File: config.mk
export PLATFORM = asap7
export DESIGN_NAME = lap_core
export DESIGN_NICKNAME = d
export VERILOG_FILES = /design/src/rtl/lap_core_pkg.sv /design/src/rtl/lap_edge_sync.sv /design/src/rtl/lap_core.sv
export SDC_FILE = /design/constraint.sdc
export NUM_CORES = 1
export LEC_CHECK = 0
export BUFFER_PORTS_ARGS = -buffer_cell BUFx2_ASAP7_75t_R
export CORE_MARGIN = 1
export CORE_UTILIZATION = 57
export CORNER = BC
export DETAILED_ROUTE_END_ITERATION = 7
export GPL_TIMING_DRIVEN = 0
export HOLD_SLACK_MARGIN = 15.0
export PLACE_DENSITY_LB_ADDON = 0.2
export SLEW_MARGIN = 30
export SYNTH_ARGS = -nofsm -noshare
export SYNTH_HDL_FRONTEND = slang
export SYNTH_SLANG_ARGS = --single-unit
export TNS_END_PERCENT = 30
File: constraint.sdc
# times in ps, capacitances in fF
create_clock -name clk -period 250 [get_ports clk]
set_input_delay 50 -clock clk [delete_from_list [all_inputs] [get_ports clk]]
set_output_delay 50 -clock clk [all_outputs]
set_load 2 [all_outputs]
File: src/rtl/lap_core_pkg.sv
// Shared types and elaboration-time helpers for the lap_core self-check block.
package lap_core_pkg;

  typedef enum logic [1:0] {
    ST_RUN,
    ST_CHECK,
    ST_PASS,
    ST_FAIL
  } lap_state_e;

  // Closed-form sum 0+1+..+(n-1), reduced modulo 2^w; n is at least 1 here.
  function automatic longint unsigned exp_sum(input longint unsigned n,
                                              input int unsigned w);
    longint unsigned s;
    s = (n * (n - 64'd1)) / 64'd2;
    if (w < 64) begin
      s = s & ((64'd1 << w) - 64'd1);
    end
    return s;
  endfunction

endpackage

File: src/rtl/lap_edge_sync.sv
// Two-flop synchronizer for an asynchronous level plus a rising-edge pulse.
module lap_edge_sync (
  input  logic clk,
  input  logic reset,
  input  logic d,
  output logic rise
);

  logic sync1_q;
  logic sync2_q;
  logic dly_q;

  always_ff @(posedge clk or negedge reset) begin
    if (!reset) begin
      sync1_q <= 1'b0;
      sync2_q <= 1'b0;
      dly_q   <= 1'b0;
    end else begin
      sync1_q <= d;
      sync2_q <= sync1_q;
      dly_q   <= sync2_q;
    end
  end

  // Delay flop clears to 0, so a level already high at reset release reads as an edge.
  assign rise = sync2_q & ~dly_q;

endmodule

File: src/rtl/lap_core.sv
// Counts mclk marks, accumulates 0..NUM_TICKS-1 and raises a sticky pass flag.
module lap_core
  import lap_core_pkg::*;
#(
  parameter int unsigned NUM_TICKS = 16,
  parameter int unsigned ACC_W     = 32,
  parameter int unsigned CNT_W     = 16
) (
  input  logic clk,
  input  logic reset,
  input  logic mclk,
  output logic passed
);

  localparam logic [ACC_W-1:0] EXP      = ACC_W'(exp_sum(64'(NUM_TICKS), ACC_W));
  localparam logic [CNT_W-1:0] CNT_LAST = CNT_W'(NUM_TICKS);

  logic             tick;
  lap_state_e       state_q, state_d;
  logic [ACC_W-1:0] acc_q, acc_d;
  logic [CNT_W-1:0] cnt_q, cnt_d;
  logic             passed_q;

  lap_edge_sync u_edge_sync (
    .clk   (clk),
    .reset (reset),
    .d     (mclk),
    .rise  (tick)
  );

  always_comb begin
    state_d = state_q;
    acc_d   = acc_q;
    cnt_d   = cnt_q;
    unique case (state_q)
      ST_RUN: begin
        // Reaching the mark count takes priority; a coincident tick is dropped.
        if (cnt_q == CNT_LAST) begin
          state_d = ST_CHECK;
        end else if (tick) begin
          acc_d = acc_q + ACC_W'(cnt_q);
          cnt_d = cnt_q + CNT_W'(1);
        end
      end
      ST_CHECK: state_d = (acc_q == EXP) ? ST_PASS : ST_FAIL;
      ST_PASS:  state_d = ST_PASS;
      ST_FAIL:  state_d = ST_FAIL;
      default:  state_d = ST_RUN;
    endcase
  end

  always_ff @(posedge clk or negedge reset) begin
    if (!reset) begin
      state_q  <= ST_RUN;
      acc_q    <= '0;
      cnt_q    <= '0;
      passed_q <= 1'b0;
    end else begin
      state_q  <= state_d;
      acc_q    <= acc_d;
      cnt_q    <= cnt_d;
      passed_q <= (state_q == ST_PASS);
    end
  end

  assign passed = passed_q;

endmodule

# Word level (Yosys, flattened, before mapping)
# Cells that the tools add are included.
# W data, S select, Z words.
dict set report op_classes {
  addsub 2
  eq_ne 6
  muxes 3
  bitwise_logic 3
  n_reduce_logical 2
}
# op count
set op_table {}
lappend op_table {{$add A32 B16 Y32} 1}
lappend op_table {{$eq A32 B7 Y1 const B} 1}
lappend op_table {{$add A16 B1 Y16 const B} 1}
lappend op_table {{$eq A16 B5 Y1 const B} 1}
lappend op_table {{$pmux W2 S4} 1}
lappend op_table {{$eq A2 B2 Y1 const B} 2}
lappend op_table {{$reduce_and A3 Y1} 1}
lappend op_table {{$eq A2 B1 Y1 const B} 1}
lappend op_table {{$logic_not A2 Y1} 1}
lappend op_table {{$mux W2} 1}
lappend op_table {{$ne A2 B2 Y1 const B} 1}
lappend op_table {{$not A1 Y1} 2}
lappend op_table {{$and A1 B1 Y1} 1}
lappend op_table {{$mux W1} 1}
dict set report word_totals {
  regBits 54
  in_bits 3
  output_inout_bits 1
  wordCells 23
}

# Longest topological paths before layout
# Gate-level depths: netlist of the first run.
dict set report logic_depth {
  word_depth 3
  ltp_mapped 10
  ltp_nobuf 9
}

# Hierarchy
# Synthesis of the first run repeated with hierarchy kept, for this count alone.
dict set report hier_totals {
  hier_cells 373
  area_unflattened_um2 56.089
}
# mod instances cells_each area_per_inst_um2 seq_area_each_um2
set by_module_without_submodules {}
lappend by_module_without_submodules {lap_core 1 366 54.646 19.333}
lappend by_module_without_submodules {lap_edge_sync 1 7 1.443 1.137}

# Worst setup path after synthesis of the first run
# OpenSTA, ideal clock, no wires.
dict set report synth_path {
  path_kind {reg2reg}
  from {reg cnt_q[9]}
  to {reg cnt_q[12]}
  setup_time_ps 14.7
  arrival_time_ps 252.9
  required_time_ps 235.3
  slack_ps -17.6
  path_stages_with_launch 10
  path_buffers 2
  period_less_slack_ps 267.6
  path_cell_list {DFFASRHQNx1 -> BUFx6f -> AND4x1 -> AND5x1 -> AO21x1 -> BUFx6f -> OR4x1 -> OR4x1 -> OR4x1 -> XOR2x2}
}
dict set report synth_between {
  elab_chain_len 3
  word_cells_on_any_way 4
  classes_between {add/sub: 1; eq/ne: 1; bitwise: 1; reduce/logical: 1}
}
# item line_no
set synth_rtl {}
lappend synth_rtl {{from (decl)} lap_core.sv:21} ;# logic [CNT_W-1:0] cnt_q, cnt_d;
lappend synth_rtl {{from (signal assigned)} lap_core.sv:61} ;# cnt_q <= cnt_d;
lappend synth_rtl {{branches (longest 3 deep; another with $add A16 B1 Y16)} --}
# Parallel ways; which one is timed is not known.
# A chain may end at the register's enable or synchronous reset.

# Final worst setup path of the first run
dict set report layout_path {
  from {reg cnt_q[1]}
  to {reg acc_q[26]}
}
dict set report layout_between {
  elab_chain_len 3
  word_cells_on_any_way 4
  classes_between {add/sub: 1; eq/ne: 1; bitwise: 1; reduce/logical: 1}
}
# item line_no
set layout_rtl {}
lappend layout_rtl {{branches (longest 3 deep; another with $add A32 B16 Y32)} --}
lappend layout_rtl {{to (signal assigned)} lap_core.sv:55} ;# acc_q <= '0;
lappend layout_rtl {{to (signal assigned)} lap_core.sv:60} ;# acc_q <= acc_d;
lappend layout_rtl {{to (decl)} lap_core.sv:20} ;# logic [ACC_W-1:0] acc_q, acc_d;
# Parallel ways; which one is timed is not known.

==> flow_summary_export.csv, run 1 <==
group,metric,value,unit
routing,drcViolationCount,0,
setup_path,crit_fanout,5,
setup_path,cp_data_arrival_time,301,ps
power_and_ir_drop,pwr-share-seq,32.5,%
synthesis,synth_cell_types,36,
routing,wl_m4,69,um
sta,layout_setup_ws,-17.5,ps
grt,grt_max_degree,55,
synthesis,syn-instance-count,395,
sta,skew,5.73,ps
setup_path,startpoint_type,"register",
synthesis,yosysTopAreaCellShare,35.5,%
cells_and_area,fin_cells,557,
place,port-buffer-count,3,
sta,layout_min_cycle_time,267,ps
synthesis,yosys_warnings,1,
synthesis,yosys_register_bits,54,
die,rows,36,
routing,vias_per_cell,6.83,
clock_network,tritoncts,"done",
grt,grt_pass1_wl,1.66,mm
clock_network,htreeDepth,2,
synthesis,syn-mean-instance-area,0.146,sq um
clock_network,clk-insertion-delay-late,46,ps
clock_network,cts_root_buf,"BUFx2",
routing,drtAntennaViolNets,0,
clock_network,numCtsBuffers,5,
cells_and_area,fin_util,67.9,%
die,die_w,12.1,um
cells_and_area,nets,488,
setup_path,cp_slowest_cell,"DFFASRHQNx1",
synthesis,synth_area_leaders,"DFFASRHQNx1 (35%), XNOR2x2 (12%), XOR2x2 (7.2%), NOR2x1 (3.0%), AND2x2 (2.9%)",
synthesis,syn_area,57.7,sq um
sta,min_period_over_period,107,%
routing,wl_m2,392,um
grt,grt_pass1_vias,3466,
setup_path,critPathBufInv,1,
place,place.gp.congestion,0.555,
min_path,min_path_type,"primary input to register",
run,maxCapViolCount,0,
place,hpwl,745,um
sta,maxSlewHeadroom,42.1,%
grt,grt-ovfl-total,0,
setup_path,path_delay_family,"compound AO/OA/AOI/OAI gates",
setup_path,path_class,"register to register",
sta,fin_tns_setup,-208,ps
sta,hold_viol,0,
power_and_ir_drop,irDropWorstVdd,7.13,mV
outcome,violations,"negative setup slack",
power_and_ir_drop,finalPower,1.02,mW
place,dp.cells,523,
synthesis,ys.flop_type,"DFFASRHQNx1",
place,dp_slack,-28.8,ps
cells_and_area,area_delta_synth_final,14.2,%
cells_and_area,diodes,0,
power_and_ir_drop,power.density,15400,mW/mm^2
outcome,status,"complete, but fails checks",
sta,rsz0062_at_grt,"yes",
setup_path,required,283,ps
routing,wl,1.02,mm
setup_path,crit_path_end_kind,"register",
power_and_ir_drop,p_clk_share,16.2,%
die,fp.coreArea,97.1,sq um
sta,setup_violations,23,
die,ios,4,
setup_path,slowest_delay,60,ps
cells_and_area,fill_cells,520,
cells_and_area,mostFrequentLayoutCells,"DFFASRHQNx1 (54), TIEHIx1 (54), XNOR2x2 (43), BUFx3 (31), INVx1 (28)",
power_and_ir_drop,pwr-share-comb,51.4,%
die,die_area,145,sq um
die,start_util,59.4,%
power_and_ir_drop,power.internal,0.637,mW
setup_path,crit_chain,"INVx2 > FAx1 > MAJx2 > OA211x2 > NOR2x1 > AO32x1 > AO21x2 > AND4x1 > XNOR2x2",
clock_network,cts.sinks,54,
power_and_ir_drop,switching_share,37.2,%
sta,drv_slew,0,
sta,clock.fmax,3740,MHz
synthesis,yosys.area.top_type,"DFFASRHQNx1",
sta,worst_pin_slew,185,ps
routing,drt_iter0_drc,173,
routing,firstDrtPassIters,4,
routing,num_vias,3806,
synthesis,ys_seq_area_share,35.5,%
grt,grt_usage,8.57,%
power_and_ir_drop,p_leak,39.1,nW
die,die_h,12.1,um
clock_network,clkTransAtPathRegs,37,ps
synthesis,ys_async_sr_fraction,100,%
routing,m3_length,548,um
clock_network,clock_path_buffers,2,
cells_and_area,drive_above_1_share,43.5,%
routing,wire_per_inst,1.83,um
power_and_ir_drop,p_switching,0.378,mW
-- metal layers --
metal	up-vias	global-route usage, %	part of all wire (%)
M6	0	0	0
M4	14	1.25	6.8
M1	1478	-	-
M7	-	0	0
M2	2145	20.0	38
M3	169	18.7	54
M5	0	1.40	0.98
-- sequential cells by signal, summed over array words and instances (netlist names) --
register	count
acc_q	32
cnt_q	16
state_q	2
passed	1
u_edge_sync.dly_q	1
u_edge_sync.sync1_q	1
u_edge_sync.sync2_q	1
-- power groups by stage --
stage	Clock, mW	Sequential (mW)	Combinational (mW)
2_1_floorplan	0	0.335	0.402
3_3_place_gp	0	0.341	0.436
3_5_place_dp	0	0.342	0.439
4_1_cts	0.167	0.329	0.514
5_1_grt	0.174	0.332	0.539
6_report	0.164	0.329	0.521
-- stage by stage --
stage | cell area (sq um) | hold WS [ps]
final | 65.9 | 25.0
after global routing | 65.9 | 21.0
after CTS | 65.7 | 23.3
after detailed placement | 62.7 | 31.6
after global placement | 62.7 | 31.0
after floorplan | 60.4 | 30.8
-- worst register-to-register path, delay by kind of cell, from the launching register on --
family | cells | stage delay, ps
buffers and inverters | 1 | 14
adders and majority gates | 2 | 44
DFF | 1 | 60
and+or+nand+nor | 2 | 41
AOI/OAI and AO/OA | 3 | 76
xor gates and xnor gates | 1 | 22
-- what timing repair did --
| action | 4_1_cts | 5_1_grt |
|---|---|---|
| setup buffers | 21 | 5 |
| endpoints found under the hold margin | 1 | 0 |
| pin swaps | 21 | 15 |
| hold buffers | 2 | 0 |
| resized for setup | 13 | 1 |
| setup endpoints to repair | 35 | 30 |
-- final cells by class --
class / instances / area [sq um] / area share [%]
Multi-Input combinational cell: 284 / 34.2 / 51.9
Tap cell: 72 / 2.10 / 3.19
Tie cell: 54 / 2.36 / 3.58
Inverter: 29 / 1.28 / 1.95
Timing Repair Buffer: 31 / 2.64 / 4.01
Sequential cell: 54 / 20.5 / 31.1
Clock inverter: 2 / 0.190 / 0.288
Buffer: 25 / 2.11 / 3.21
Clock buffer: 6 / 0.539 / 0.819
-- synthesized netlist by cell type, drive strengths merged (3+ instances only) --
cell type	number
OR5	8
INV	29
NOR2	20
AND4	14
OA22	4
OR4	16
OR3	17
OR2	15
AND2	19
XNOR2	45
MAJ	9
DFFASRHQN	54
AOI21	5
OA211	5
AO21	19
NAND2	17
AO32	4
OA21	7
AND3	12
AND5	5
OAI21	3
AO211	6
XOR2	26
BUF	27
-- cell families after synthesis --
family | synth area share, %
compound gates | 12.8
xor+xnor | 19.8
fa+ha+maj | 2.40
buf+inv | 6.07
flops | 35.5
other cells | 0.0758
simple gates | 23.4
-- worst paths after layout --
check                                    start             endpoint  slack, ps  cells past startpoint
setup / recovery                      cnt_q[1]            acc_q[26]        -17                      9
hold / removal                            mclk  u_edge_sync.sync1_q         25                      3
min in group asynchronous                reset             cnt_q[8]         34                      1
setup reg to reg                      cnt_q[1]            acc_q[26]        -17                      9
max in group asynchronous                reset            acc_q[26]        175                      1
hold reg to reg            u_edge_sync.sync1_q  u_edge_sync.sync2_q         32                      1
Power figures use the tool's default switching activity.
==> run 2: changes to the inputs <==
Settings changed: CAP_MARGIN set to 20, CORE_UTILIZATION 57 to 65.
Clock period 250 ps to 330 ps, I/O delays scaled along.
==> run 2 against run 1 <==
The run now ends clean. Worst hold slack gained 2.7 ps. Critical path depth is the same. Clock power shrank 28%. Wire length shrank 4.7%. Core utilization grew 5.8 points. First-iteration DRC count shrank 11%. Global-route usage grew 0.63 points. Flip-flop and latch count is the same. Clock skew grew 0.69 ps. Via count shrank 2.5%.
==> flow_summary_export.csv, run 2 (same netlist as run 1, synthesis figures left out) <==
group,metric,value,unit
clock_network,cts_root_buf,"BUFx2",
setup_path,crit_path_end_kind,"register",
clock_network,clkTransAtPathRegs,38,ps
setup_path,cp_data_arrival_time,326,ps
clock_network,tritoncts,"done",
run,maxCapViolCount,0,
sta,setup_violations,0,
grt,grt_pass1_wl,1.62,mm
die,start_util,67.3,%
cells_and_area,fin_cells,528,
place,hpwl,732,um
sta,hold_viol,0,
routing,wl_m4,78,um
die,die_h,11.4,um
cells_and_area,diodes,0,
setup_path,crit_fanout,7,
setup_path,startpoint,"cnt_q[1]",
sta,layout_min_cycle_time,295,ps
power_and_ir_drop,power.density,11200,mW/mm^2
place,place.gp.congestion,0.573,
clock_network,numCtsBuffers,5,
outcome,status,"finished, final reports clean",
die,die_area,130,sq um
sta,worst_pin_slew,180,ps
sta,drv_slew,0,
cells_and_area,fill_cells,417,
cells_and_area,area_delta_synth_final,9.48,%
clock_network,htreeDepth,2,
clock_network,clk-insertion-delay-late,46,ps
power_and_ir_drop,p_leak,35.7,nW
setup_path,crit_chain,"INVx1 > FAx1 > MAJx2 > OA211x2 > NOR2x1 > AO32x1 > AO21x1 > AND4x1 > XNOR2x2",
setup_path,path_delay_family,"compound AO/OA/AOI/OAI gates",
setup_path,path_class,"register to register",
grt,grt_usage,9.20,%
setup_path,critPathBufInv,1,
routing,drtAntennaViolNets,0,
sta,min_period_over_period,89.4,%
power_and_ir_drop,irDropWorstVdd,4.99,mV
min_path,min_path_type,"primary input to register",
power_and_ir_drop,finalPower,0.704,mW
setup_path,required,361,ps
min_path,hp-start,"mclk",
setup_path,startpoint_type,"register",
cells_and_area,largestRegisters,"acc_q: 32 flops, cnt_q: 16 flops, state_q: 2 flops",
die,ios,4,
grt,grt_max_degree,55,
sta,maxSlewHeadroom,43.8,%
place,dp.cells,519,
sta,layout_setup_ws,35.1,ps
setup_path,cp_num_cells,9,
grt,grt-ovfl-total,0,
setup_path,cp_slowest_cell,"DFFASRHQNx1",
setup_path,reg2reg_from,"cnt_q[1]",
routing,num_vias,3709,
cells_and_area,nets,463,
setup_path,slowest_delay,63,ps
cells_and_area,largest_reg_flops,32,
min_path,holdPathStages,2,
sta,skew,6.42,ps
sta,fin_tns_setup,0,ps
die,fp.coreArea,85.8,sq um
cells_and_area,mostFrequentLayoutCells,"DFFASRHQNx1 (54), TIEHIx1 (54), XNOR2x2 (43), BUFx2 (30), INVx1 (29)",
clock_network,cts.sinks,54,
clock_network,ctsResizeCount,0,
setup_path,r2r_cells,9,
cells_and_area,regMostFlops,"acc_q",
routing,drcViolationCount,0,
grt,grt_pass1_vias,3407,
routing,firstDrtPassIters,5,
routing,vias_per_cell,7.02,
clock_network,clock_path_buffers,2,
die,rows,34,
routing,wire_per_inst,1.84,um
routing,drt_iter0_drc,154,
place,dp_slack,42.0,ps
sta,clock.fmax,3390,MHz
die,die_w,11.4,um
sta,rsz0062_at_grt,"no",
place,port-buffer-count,3,
routing,wl,972,um
cells_and_area,drive_above_1_share,38.0,%
routing,m3_length,517,um
routing,wl_m2,367,um
==> run 2: cell types whose count changed in the layout (fill, tap and decap cells not counted), moves of 2 or more <==
cell	change
BUFx3	-28
AO21x1	+5
AO21x2	-5
BUFx2	+3
AND5x1	+2
AND5x2	-2
==> run 2: layout make-up <==
type	count	area, sq um	area share (%)
tie	54	2.36	3.74
inverter	29	1.27	2.01
sequential	54	20.5	32.4
multi-input combinational	284	33.7	53.3
clock inverter	3	0.510	0.808
clock buffer	5	0.365	0.577
buffer	27	2.23	3.53
tap	68	1.98	3.14
timing repair buffer	4	0.292	0.462
==> run 2: metal layers <==
layer	global-route usage (%)	vias up	part of all wire, %
M1	-	1428	-
M4	1.17	14	8.0
M5	1.52	0	0.93
M2	22.1	2082	38
M3	19.8	185	53
M6	0	0	0
M7	0	-	0
==> run 2: worst paths after layout <==
kind                                            end  slack (ps)
min in group asynchronous                  acc_q[8]          48
max in group asynchronous                 acc_q[23]         241
worst max-delay path                      acc_q[26]          35
worst min-delay path            u_edge_sync.sync1_q          28
worst max register to register            acc_q[26]          35
worst min register to register  u_edge_sync.sync2_q          33
==> run 2: repair_timing <==
item	in CTS	in global routing
hold buffers	0	1
setup buffers	0	0
hold endpoints to repair	0	1
==> run 2: report_power, final <==
group	internal, mW	switching, mW
clock network	0.0295	0.0886
logic	0.182	0.151
registers	0.219	0.0352
==> run 2: through the flow <==
| stage | utilization (%) | instance area, sq um | hold slack, ps |
|---|---|---|---|
| finish | 73.6 | 63.2 | 27.8 |
| global route | 73.6 | 63.2 | 24.7 |
| CTS | 73.6 | 63.1 | 15.4 |
| detailed placement | 72.5 | 62.2 | 32.3 |
| global placement | 72.5 | 62.2 | 31.2 |
| floorplan | - | 60.0 | 30.8 |
==> run 3: changes to the inputs <==
Settings changed: REMOVE_ABC_BUFFERS set to 1.
==> run 3 against run 2 <==
Setup slack got worse by 24 ps. Final area decreased by 3.0%. Wire length decreased by 1.1%. Largest power group is now registers. Critical path type unchanged. Final cell count decreased by 4.0%. Global-route usage decreased by 0.17 points. Total power decreased by 3.8%. Critical endpoint is now cnt_q[12]. Register-to-register slack got worse by 24 ps. Clock power decreased by 9%.
==> flow_summary_export.csv, run 3 (same netlist as run 1, synthesis figures left out) <==
group,metric,value,unit
grt,grt_pass1_wl,1.60,mm
die,die_area,130,sq um
cells_and_area,nets,443,
sta,min_period_over_period,96.6,%
cells_and_area,diodes,0,
sta,worst_pin_slew,182,ps
sta,layout_setup_ws,11.4,ps
sta,layout_min_cycle_time,319,ps
sta,rsz0062_at_grt,"no",
die,fp.coreArea,85.8,sq um
grt,grt_usage,9.03,%
die,rows,34,
routing,wl_m2,334,um
power_and_ir_drop,finalPower,0.678,mW
cells_and_area,drive_above_1_share,35.3,%
sta,setup_violations,0,
setup_path,cp_slowest_cell,"DFFASRHQNx1",
clock_network,clock_path_buffers,2,
grt,grt-ovfl-total,0,
die,ios,4,
run,maxCapViolCount,0,
grt,grt_pass1_vias,3314,
sta,clock.fmax,3140,MHz
place,hpwl,697,um
cells_and_area,area_delta_synth_final,6.22,%
setup_path,crit_chain,"AND4x1 > AND5x1 > AO21x2 > OR4x1 > OR4x1 > OR4x1 > XOR2x2",
min_path,min_path_type,"primary input to register",
sta,maxSlewHeadroom,43.2,%
grt,grt_max_degree,55,
power_and_ir_drop,irDropWorstVdd,4.04,mV
die,start_util,67.3,%
cells_and_area,mostFrequentLayoutCells,"DFFASRHQNx1 (54), TIEHIx1 (54), XNOR2x2 (43), INVx1 (29), XOR2x2 (26)",
routing,drcViolationCount,0,
routing,drtAntennaViolNets,0,
outcome,status,"finished, final reports clean",
cells_and_area,ff_latch_area,20.5,sq um
sta,hold_viol,0,
routing,drt_iter0_drc,133,
die,die_h,11.4,um
routing,m3_length,521,um
setup_path,cp_data_arrival_time,350,ps
setup_path,crit_top_cell,"OR4x1",
routing,firstDrtPassIters,4,
power_and_ir_drop,p_leak,33.6,nW
place,port-buffer-count,3,
routing,wire_per_inst,1.90,um
sta,drv_slew,0,
clock_network,cts_root_buf,"BUFx2",
cells_and_area,fill_cells,450,
clock_network,clk-insertion-delay-late,45,ps
place,dp_slack,-8.46,ps
clock_network,htreeDepth,2,
routing,vias_per_cell,7.30,
setup_path,slowest_delay,71,ps
clock_network,tritoncts,"done",
die,die_w,11.4,um
power_and_ir_drop,power.density,11100,mW/mm^2
setup_path,required,361,ps
setup_path,path_class,"register to register",
sta,skew,5.95,ps
setup_path,crit_fanout,19,
clock_network,clkTransAtPathRegs,39,ps
cells_and_area,largestRegisters,"acc_q: 32 flops, cnt_q: 16 flops, state_q: 2 flops",
cells_and_area,largest_reg_flops,32,
setup_path,startpoint_type,"register",
cells_and_area,multi_input_area,33.7,sq um
cells_and_area,regMostFlops,"acc_q",
clock_network,numCtsBuffers,5,
place,place.gp.congestion,0.542,
routing,wl_m4,95,um
setup_path,crit_path_end_kind,"register",
routing,wl,961,um
routing,num_vias,3699,
clock_network,cts.sinks,54,
## run 3: cell types whose count changed in the layout (fill, tap and decap cells not counted), sizes merged
| cell | previous run | this run |
|---|---|---|
| BUF | 36 | 16 |
| CKINVDC | 1 | 0 |
## run 3: through the flow
| stage | area, sq um | hold WS, ps | setup TNS, ps | std cells | util, % |
|---|---|---|---|---|---|
| 3_5_place_dp | 60.1 | 31.3 | -22.2 | 493 | 70.1 |
| 2_1_floorplan | 57.8 | 30.8 | 0 | 421 | - |
| 6_report | 61.3 | 28.6 | 0 | 507 | 71.5 |
| 5_1_grt | 61.3 | 26.9 | 0 | 507 | 71.5 |
| 3_3_place_gp | 60.0 | 31.1 | -16.6 | 492 | 69.9 |
| 4_1_cts | 60.9 | 17.0 | 0 | 502 | 71.0 |
## run 3: per-layer routing
metal | GRT usage, % | share of wire (%) | vias to the layer above
M7 | 0 | 0 | -
M6 | 0 | 0 | 0
M5 | 1.34 | 1.0 | 0
M4 | 1.59 | 9.9 | 17
M3 | 19.6 | 54 | 237
M2 | 21.2 | 35 | 2058
M1 | - | - | 1387
## run 3: critical path: cells and delay by family (launching register included)
kind	cells	cell delay, ps
AOI/OAI and AO/OA	1	40
xor gates and xnor gates	1	25
and+or+nand+nor	5	164
DFF	1	71
## run 3: final timing paths
check	startpoint	endpoint	slack, ps	cells after the start
min in group asynchronous	reset	cnt_q[10]	49	1
max in group asynchronous	reset	acc_q[1]	239	1
setup / recovery	cnt_q[14]	cnt_q[12]	11	7
hold / removal	mclk	u_edge_sync.sync1_q	29	2
setup reg to reg	cnt_q[14]	cnt_q[12]	11	7
hold reg to reg	u_edge_sync.sync1_q	u_edge_sync.sync2_q	32	1
## run 3: cell type report
class | instances | share of cell area, %
multi-input combinational | 284 | 55.0
sequential | 54 | 33.4
tie | 54 | 3.85
tap | 68 | 3.24
inverter | 29 | 2.07
timing repair buffer | 11 | 1.57
clock buffer | 5 | 0.595
clock inverter | 2 | 0.286
## run 3: what timing repair did
action	4_1_cts	5_1_grt
resized for setup	1	0
setup endpoints to repair	6	1
hold buffers	0	1
setup buffers	2	4
endpoints found under the hold margin	0	1
## run 3: report_power, final
group | switching [mW] | internal [mW]
registers | 0.0737 | 0.219
logic | 0.111 | 0.167
clock network | 0.0812 | 0.0253
